**src/rtl/dbg_pkg.sv**
```systemverilog
// Shared types for the debug trigger block: FSM states, halt causes and the
// comparator count limit. The STEP state exists only when DBG_STEP_EN is defined.
package dbg_pkg;

   localparam int MAX_NUM_BP = 8;

`ifdef DBG_STEP_EN
   typedef enum logic [1:0] {
      ST_RUN    = 2'd0,
      ST_REQ    = 2'd1,
      ST_HALTED = 2'd2,
      ST_STEP   = 2'd3
   } dbg_state_e;
`else
   typedef enum logic [1:0] {
      ST_RUN    = 2'd0,
      ST_REQ    = 2'd1,
      ST_HALTED = 2'd2
   } dbg_state_e;
`endif

   typedef enum logic [1:0] {
      CAUSE_NONE = 2'd0,
      CAUSE_BP   = 2'd1,
      CAUSE_EXT  = 2'd2,
      CAUSE_STEP = 2'd3
   } halt_cause_e;

endpackage

```
**src/rtl/dbg_trigger_if.sv**
```systemverilog
// Bundle of pipeline, config and debugger signals around the debug trigger.
// The master side drives pc/config/debugger requests, the slave side is the
// trigger itself. step_mode exists only when DBG_STEP_EN is defined.
interface dbg_trigger_if
   import dbg_pkg::*;
   #(parameter int NUM_BP = 4);

   logic [63:0]       pc;
   logic              pc_valid;
   logic              cfg_we;
   logic [2:0]        cfg_idx;
   logic [63:0]       cfg_wdata;
   logic [NUM_BP-1:0] cfg_en;
   logic              dbg_halt;
   logic              dbg_resume;
   logic              halt_req;
   logic              halt_ack;
   logic              halted;
   logic [1:0]        halt_cause;
   logic [63:0]       halt_pc;
`ifdef DBG_STEP_EN
   logic              step_mode;
`endif

   modport master (
`ifdef DBG_STEP_EN
      output step_mode,
`endif
      output pc, pc_valid, cfg_we, cfg_idx, cfg_wdata, cfg_en,
      output dbg_halt, dbg_resume, halt_ack,
      input  halt_req, halted, halt_cause, halt_pc
   );

   modport slave (
`ifdef DBG_STEP_EN
      input  step_mode,
`endif
      input  pc, pc_valid, cfg_we, cfg_idx, cfg_wdata, cfg_en,
      input  dbg_halt, dbg_resume, halt_ack,
      output halt_req, halted, halt_cause, halt_pc
   );

endinterface

```
**src/rtl/dbg_bp_match.sv**
```systemverilog
// Breakpoint register bank and per-comparator hit vector. A hit is reported
// against the register contents before any write landing on the same edge.
module dbg_bp_match
   import dbg_pkg::*;
   #(parameter int NUM_BP = 4)
   (
      input  logic              clk,
      input  logic              rst,
      input  logic              cfg_we,
      input  logic [2:0]        cfg_idx,
      input  logic [63:0]       cfg_wdata,
      input  logic [NUM_BP-1:0] cfg_en,
      input  logic [63:0]       pc,
      output logic [NUM_BP-1:0] hit_vec
   );

   logic [63:0] bp_regs [NUM_BP];

   // Breakpoint register writes; indices past the last comparator match nothing
   always_ff @(posedge clk) begin
      if (rst) begin
         for (int i = 0; i < NUM_BP; i++) begin
            bp_regs[i] <= '0;
         end
      end else if (cfg_we) begin
         for (int i = 0; i < NUM_BP; i++) begin
            if (cfg_idx == 3'(i)) begin
               bp_regs[i] <= cfg_wdata;
            end
         end
      end
   end

   // Full-width compare of pc against every enabled comparator
   always_comb begin
      hit_vec = '0;
      for (int i = 0; i < NUM_BP; i++) begin
         hit_vec[i] = cfg_en[i] && (pc == bp_regs[i]);
      end
   end

endmodule

```
**src/rtl/dbg_trigger.sv**
```systemverilog
// Debug trigger: PC breakpoints and external halt requests drive a halt
// handshake with the pipeline, then wait in HALTED for a resume.
// Optional single-step support is enabled with macro DBG_STEP_EN.
module dbg_trigger
   import dbg_pkg::*;
   #(parameter int NUM_BP = 4)
   (
      input logic          clk,
      input logic          rst,
      dbg_trigger_if.slave bus
   );

   dbg_state_e        state;
   dbg_state_e        state_next;
   halt_cause_e       cause_q;
   logic [63:0]       halt_pc_q;
   logic [63:0]       last_pc;
   logic              suppress;
   logic [NUM_BP-1:0] hit_vec;
   logic              bp_hit;

   dbg_bp_match #(.NUM_BP(NUM_BP)) u_match (
      .clk       (clk),
      .rst       (rst),
      .cfg_we    (bus.cfg_we),
      .cfg_idx   (bus.cfg_idx),
      .cfg_wdata (bus.cfg_wdata),
      .cfg_en    (bus.cfg_en),
      .pc        (bus.pc),
      .hit_vec   (hit_vec)
   );

   assign bp_hit = bus.pc_valid && (state == ST_RUN) && !suppress && (|hit_vec);

   // State register
   always_ff @(posedge clk) begin
      if (rst) begin
         state <= ST_RUN;
      end else begin
         state <= state_next;
      end
   end

   // Next-state: trigger, drain handshake, resume (optionally into single step)
   always_comb begin
      state_next = state;
      case (state)
         ST_RUN: begin
            if (bp_hit || bus.dbg_halt) begin
               state_next = ST_REQ;
            end
         end
         ST_REQ: begin
            if (bus.halt_ack) begin
               state_next = ST_HALTED;
            end
         end
         ST_HALTED: begin
            if (bus.dbg_resume) begin
`ifdef DBG_STEP_EN
               state_next = bus.step_mode ? ST_STEP : ST_RUN;
`else
               state_next = ST_RUN;
`endif
            end
         end
`ifdef DBG_STEP_EN
         ST_STEP: begin
            if (bus.pc_valid) begin
               state_next = ST_REQ;
            end
         end
`endif
         default: state_next = ST_RUN;
      endcase
   end

   // Cause/PC capture, last retired pc tracking and the post-resume suppress flag
   always_ff @(posedge clk) begin
      if (rst) begin
         cause_q   <= CAUSE_NONE;
         halt_pc_q <= '0;
         last_pc   <= '0;
         suppress  <= 1'b0;
      end else begin
         if (bus.pc_valid) begin
            last_pc <= bus.pc;
         end
         case (state)
            ST_RUN: begin
               if (bus.pc_valid) begin
                  suppress <= 1'b0;
               end
               if (bp_hit) begin
                  cause_q   <= CAUSE_BP;
                  halt_pc_q <= bus.pc;
               end else if (bus.dbg_halt) begin
                  cause_q   <= CAUSE_EXT;
                  halt_pc_q <= bus.pc_valid ? bus.pc : last_pc;
               end
            end
            ST_HALTED: begin
               if (bus.dbg_resume) begin
                  cause_q  <= CAUSE_NONE;
                  suppress <= 1'b1;
               end
            end
`ifdef DBG_STEP_EN
            ST_STEP: begin
               if (bus.pc_valid) begin
                  cause_q   <= CAUSE_STEP;
                  halt_pc_q <= bus.pc;
               end
            end
`endif
            default: ;
         endcase
      end
   end

   // Outputs are decoded from the state and the captured registers
   always_comb begin
      bus.halt_req   = (state == ST_REQ);
      bus.halted     = (state == ST_HALTED);
      bus.halt_cause = cause_q;
      bus.halt_pc    = halt_pc_q;
   end

endmodule

```
**src/flat_wrapper.sv**
```systemverilog
// flat-port wrapper written by rule: the top's interface ports become plain ports
module dbg_trigger_flat import dbg_pkg::*;
#(parameter int NUM_BP = 4)
  (clk, rst, bus_pc, bus_pc_valid, bus_cfg_we, bus_cfg_idx, bus_cfg_wdata, bus_cfg_en, bus_dbg_halt, bus_dbg_resume, bus_halt_ack, bus_halt_req, bus_halted, bus_halt_cause, bus_halt_pc);
  dbg_trigger_if #(.NUM_BP(NUM_BP)) bus_i ();
  input logic clk;
  input logic rst;
  input wire logic [$bits(bus_i.pc)-1:0] bus_pc;
  input wire logic [$bits(bus_i.pc_valid)-1:0] bus_pc_valid;
  input wire logic [$bits(bus_i.cfg_we)-1:0] bus_cfg_we;
  input wire logic [$bits(bus_i.cfg_idx)-1:0] bus_cfg_idx;
  input wire logic [$bits(bus_i.cfg_wdata)-1:0] bus_cfg_wdata;
  input wire logic [$bits(bus_i.cfg_en)-1:0] bus_cfg_en;
  input wire logic [$bits(bus_i.dbg_halt)-1:0] bus_dbg_halt;
  input wire logic [$bits(bus_i.dbg_resume)-1:0] bus_dbg_resume;
  input wire logic [$bits(bus_i.halt_ack)-1:0] bus_halt_ack;
  output wire logic [$bits(bus_i.halt_req)-1:0] bus_halt_req;
  output wire logic [$bits(bus_i.halted)-1:0] bus_halted;
  output wire logic [$bits(bus_i.halt_cause)-1:0] bus_halt_cause;
  output wire logic [$bits(bus_i.halt_pc)-1:0] bus_halt_pc;
  assign bus_i.pc = bus_pc;
  assign bus_i.pc_valid = bus_pc_valid;
  assign bus_i.cfg_we = bus_cfg_we;
  assign bus_i.cfg_idx = bus_cfg_idx;
  assign bus_i.cfg_wdata = bus_cfg_wdata;
  assign bus_i.cfg_en = bus_cfg_en;
  assign bus_i.dbg_halt = bus_dbg_halt;
  assign bus_i.dbg_resume = bus_dbg_resume;
  assign bus_i.halt_ack = bus_halt_ack;
  assign bus_halt_req = bus_i.halt_req;
  assign bus_halted = bus_i.halted;
  assign bus_halt_cause = bus_i.halt_cause;
  assign bus_halt_pc = bus_i.halt_pc;
  dbg_trigger #(.NUM_BP(NUM_BP)) u_core (.clk(clk), .rst(rst), .bus(bus_i));
endmodule
```
**config.mk**
```make
export PLATFORM = ihp-sg13g2
export DESIGN_NAME = dbg_trigger_flat
export DESIGN_NICKNAME = d
export VERILOG_FILES = /design/src/rtl/dbg_pkg.sv /design/src/rtl/dbg_trigger_if.sv /design/src/rtl/dbg_bp_match.sv /design/src/rtl/dbg_trigger.sv /design/src/flat_wrapper.sv
export SDC_FILE = /design/constraint.sdc
export NUM_CORES = 1
export LEC_CHECK = 0
export ABC_AREA = 1
export BUFFER_PORTS_ARGS = -buffer_cell sg13g2_buf_2
export CAP_MARGIN = 15
export CORE_MARGIN = 30
export CORE_UTILIZATION = 45
export DETAILED_ROUTE_END_ITERATION = 12
export GPL_TIMING_DRIVEN = 0
export PLACE_DENSITY = 0.73
export SYNTH_ARGS = -nofsm -noshare
export SYNTH_HDL_FRONTEND = slang
export SYNTH_SLANG_ARGS = --single-unit
```
**constraint.sdc**
```tcl
create_clock -name clk -period 4.15 [get_ports clk]
set_input_delay 0.6225 -clock clk [delete_from_list [all_inputs] [get_ports clk]]
set_output_delay 0.6225 -clock clk [all_outputs]
set_load 0.005 [all_outputs]
```
==> results by group <==
Drt
  – Metal4 routed WL: 8314 um
  – WL/cell: 36.47 um
  – DR vias: between 15,000 and 20,000
  – 1st-iter DRT viols: around 1,100
  – Detail Route Antenna Nets: 0
  – Residual DRC: 0
  – Wl on Metal2: approximately 47,000 um
  – Via density: 5.785
  – Metal3 WL: 57,020 um
  – DR pass1 iterations: 5
  – Post-Route WL: about 110,000 um

Yosys
  – Syn_area_per_cell: 16.31 sq um
  – Synth Warn #: 1
  – Post-synthesis register bit count: approximately 400
  – Simple-Gate Fraction of Synth Area: 0.2377
  – Synth unique cells: 30
  – Post-synthesis compound-gate area fraction: 0.1163
  – Netlist Area Pre-Place: a little under 0.04 sq mm
  – Seq/Total Area, Yosys: 0.4902
  – Largest family of logic cells by synthesized area: simple AND/OR/NAND/NOR gates
  – XOR/XNOR share of the synthesized area: 0.03099
  – Mux contribution to synthesized area: 0
  – Cell count after synthesis: 2,383

Timing
  – Worst Tran Pin Value: ~0.73 ns
  – Unrepaired setup endpoints after global routing: no
  – Setup Viol. Count Final: 0
  – Final period utilization: 0.7222
  – Max-fanout violation count: 0
  – Final count of hold timing violations: 0
  – Fmax: between 300 and 400 MHz
  – Setup Total Neg Slack: 0 ns
  – Worst slew margin: 0.7102
  – WHS: 0.2890 ns
  – Final min period: 2.997 ns
  – Max-slew violations: 0
  – Clk_skew: between 0.008 and 0.009 ns

Worst setup path
  – R2r startpoint: u_core.u_match.bp_regs[0][15]$_SDFFCE_PN0P_
  – Setup Crit Path Kind: in -> reg
  – FF-to-FF End: u_core.bus.halt_pc[34]$_SDFFE_PP0P_
  – R2R cell count: 19
  – Crit path DAT: around 3.2 ns
  – Crit-path max FO: 8
  – R2r setup slk: between 1 and 1.5 ns
  – Worst setup EP type: flop
  – Startpoint Class: primary input
  – Required @ worst endpoint: 4.31 ns

Finish
  – Ant diodes: 0
  – Multi-input gate area: 0.01497 sq mm
  – Area occupied by registers: about 0.019 sq mm
  – Most common cell after layout, fill and taps aside: nand2_1
  – Share of cells above drive strength 1: 0.2186
  – Area Growth Syn to Fin: 20.38%
  – Commonest cells after routing, fill and taps aside: nand2_1 (444), dfrbpq_1 (389), tiehi (389)
  – Filler cells: around 4,700
  – Nets: 3,228

Placed design
  – Port buffer count: ~160
  – GP Congestion: ~0.62
  – Detailed Place HPWL: approximately 95,000 um

Clock network
  – Clock Tree Buf Depth: 3
  – Post-cts sizing count: 0
  – # H-tree levels: 3
  – CTS sink count: around 400
  – Root Buffer: buf_16
  – TritonCTS clock tree: done
  – Hold_buf cts: 0
  – Clk pin slew, worst setup/hold paths: about 0.030 ns
  – Clock Latency Late Sink: between 0.2 and 0.3 ns
  – Cts bufs inserted: 58
  – Setup Fix Bufs, Post-CTS: 0

Floorplan
  – Tap cells: 0
  – Die Footprint: between 0.1 and 0.15 sq mm
  – Initial Utilization: 0.4554
  – IO Pins: 210
  – Rows: 77
  – Die W: 353.9 um
  – Core area: 0.08536 sq mm
  – Die H: between 300 and 400 um

Global routing
  – Pin count of the biggest net entering global routing: 9
  – GRT overflow: 0
  – First-pass GRT wire length: ~160,000 um
  – Antenna violations before repair: 0
  – GRT Util Overall: 0.1144
  – Vias in the first global route: 18,069

Min path
  – HP Class: reg -> reg
  – Worst Hold Launch: u_core.u_match.bp_regs[0][14]$_SDFFCE_PN0P_
  – Hold Path Depth: 2
  – WHS Endpoint: u_core.u_match.bp_regs[0][14]$_SDFFCE_PN0P_

Power
  – Pleak: ~2700 nW
  – Power per Cell Area: roughly 210 mW/mm^2
  – Peak supply drop: between 10 and 15 mV

Outcome
  – Status: completed

Flow run
  – Total of max-cap violations: 0
-- worst max-delay path, stage by stage --
cell,delay [ns]
buf_2,0.11
inv_8,0.06
nor2_1,0.21
nor3_2,0.10
nand2_1,0.05
nor2b_2,0.04
nor2b_2,0.09
nand2_2,0.04
nor2_2,0.04
nor2_2,0.07
nand2_2,0.12
nand2_2,0.07
nand2_2,0.06
nand2_2,0.04
buf_8,0.10
buf_16,0.08
buf_1,0.54
buf_16,0.22
buf_1,0.27
a21oi_2,0.12
nor2_1,0.09
-- worst max path at each step --
stage,from,endpoint,slack [ns],cells after the start
6_report,bus_pc[25],u_core.bus.halt_pc[34]$_SDFFE_PP0P_,1.15,21
5_1_grt,bus_pc[59],u_core.bus.halt_pc[34]$_SDFFE_PP0P_,1.02,19
4_1_cts,bus_pc[25],u_core.bus.halt_pc[34]$_SDFFE_PP0P_,1.19,21
3_5_place_dp,bus_pc[25],u_core.bus.halt_pc[34]$_SDFFE_PP0P_,0.88,21
3_3_place_gp,bus_pc[59],u_core.bus.halt_pc[55]$_SDFFE_PP0P_,1.71,18
2_1_floorplan,bus_pc[53],u_core.bus.halt_pc[45]$_SDFFE_PP0P_,2.27,20
-- state kept, by name, summed over array words and instances (netlist names) --
register                count
u_core.state                2
u_core.bus.halt_cause       2
u_core.last_pc             64
u_core.u_match.bp_regs    256
u_core.suppress             1
u_core.bus.halt_pc         64
-- area by class of cell --
cell class                      count  area share
Sequential cell                   389      0.4072
Multi-Input combinational cell   1641      0.3198
Buffer                            155     0.06630
Clock buffer                       66     0.06351
Tie cell                          389     0.06033
Timing Repair Buffer              255     0.04560
Inverter                          197     0.03726
-- routing by layer --
layer,vias up,GRT usage,part of all wire
Metal5,-,0.0008622,0.0049
Metal4,46,0.01468,0.074
Metal3,762,0.2096,0.51
Metal2,8234,0.2355,0.42
Metal1,8846,-,-
-- logic make-up after synthesis --
logic type | count (synthesis)
and+or+nand+nor | 1105
AOI/OAI and AO/OA | 453
buffers and inverters | 352
DFF | 389
xor gates and xnor gates | 83
other | 1
-- metrics by stage --
stage          utilization  power, mW  worst slack [ns]  std cells  instance area (sq um)
6_report            0.5482      9.614             1.153       3092                  46800
5_1_grt             0.5482      9.812             1.017       3092                  46800
4_1_cts             0.5482      9.588             1.187       3092                  46800
3_5_place_dp        0.5134      6.169            0.8784       3026                  43830
3_3_place_gp        0.5050      6.119             1.711       2927                  43110
2_1_floorplan            -      5.849             2.267       2771                  41690
-- cells in the mapped netlist, drive strengths merged --
cell type	instances	area share
a22oi	26	0.0073
xor2	34	0.013
xnor2	49	0.018
buf	155	0.080
a21oi	101	0.033
nor2b	44	0.012
and2	2	0.00047
nor3	27	0.010
nand2b	19	0.0044
nor2	468	0.10
dfrbpq	389	0.49
nand3	36	0.0084
o21ai	326	0.076
inv	197	0.045
tiehi	1	0.00019
nand2	506	0.10
nand4	3	0.00084
-- where the power goes --
| part | switching (mW) | internal [mW] | total (mW) |
|---|---|---|---|
| sequential | 0.0589 | 5.25 | 5.31 |
| clock | 1.17 | 2.29 | 3.46 |
| combinational | 0.522 | 0.326 | 0.849 |
| total | 1.75 | 7.86 | 9.61 |
No activity file was read; power rests on OpenSTA's default activity.
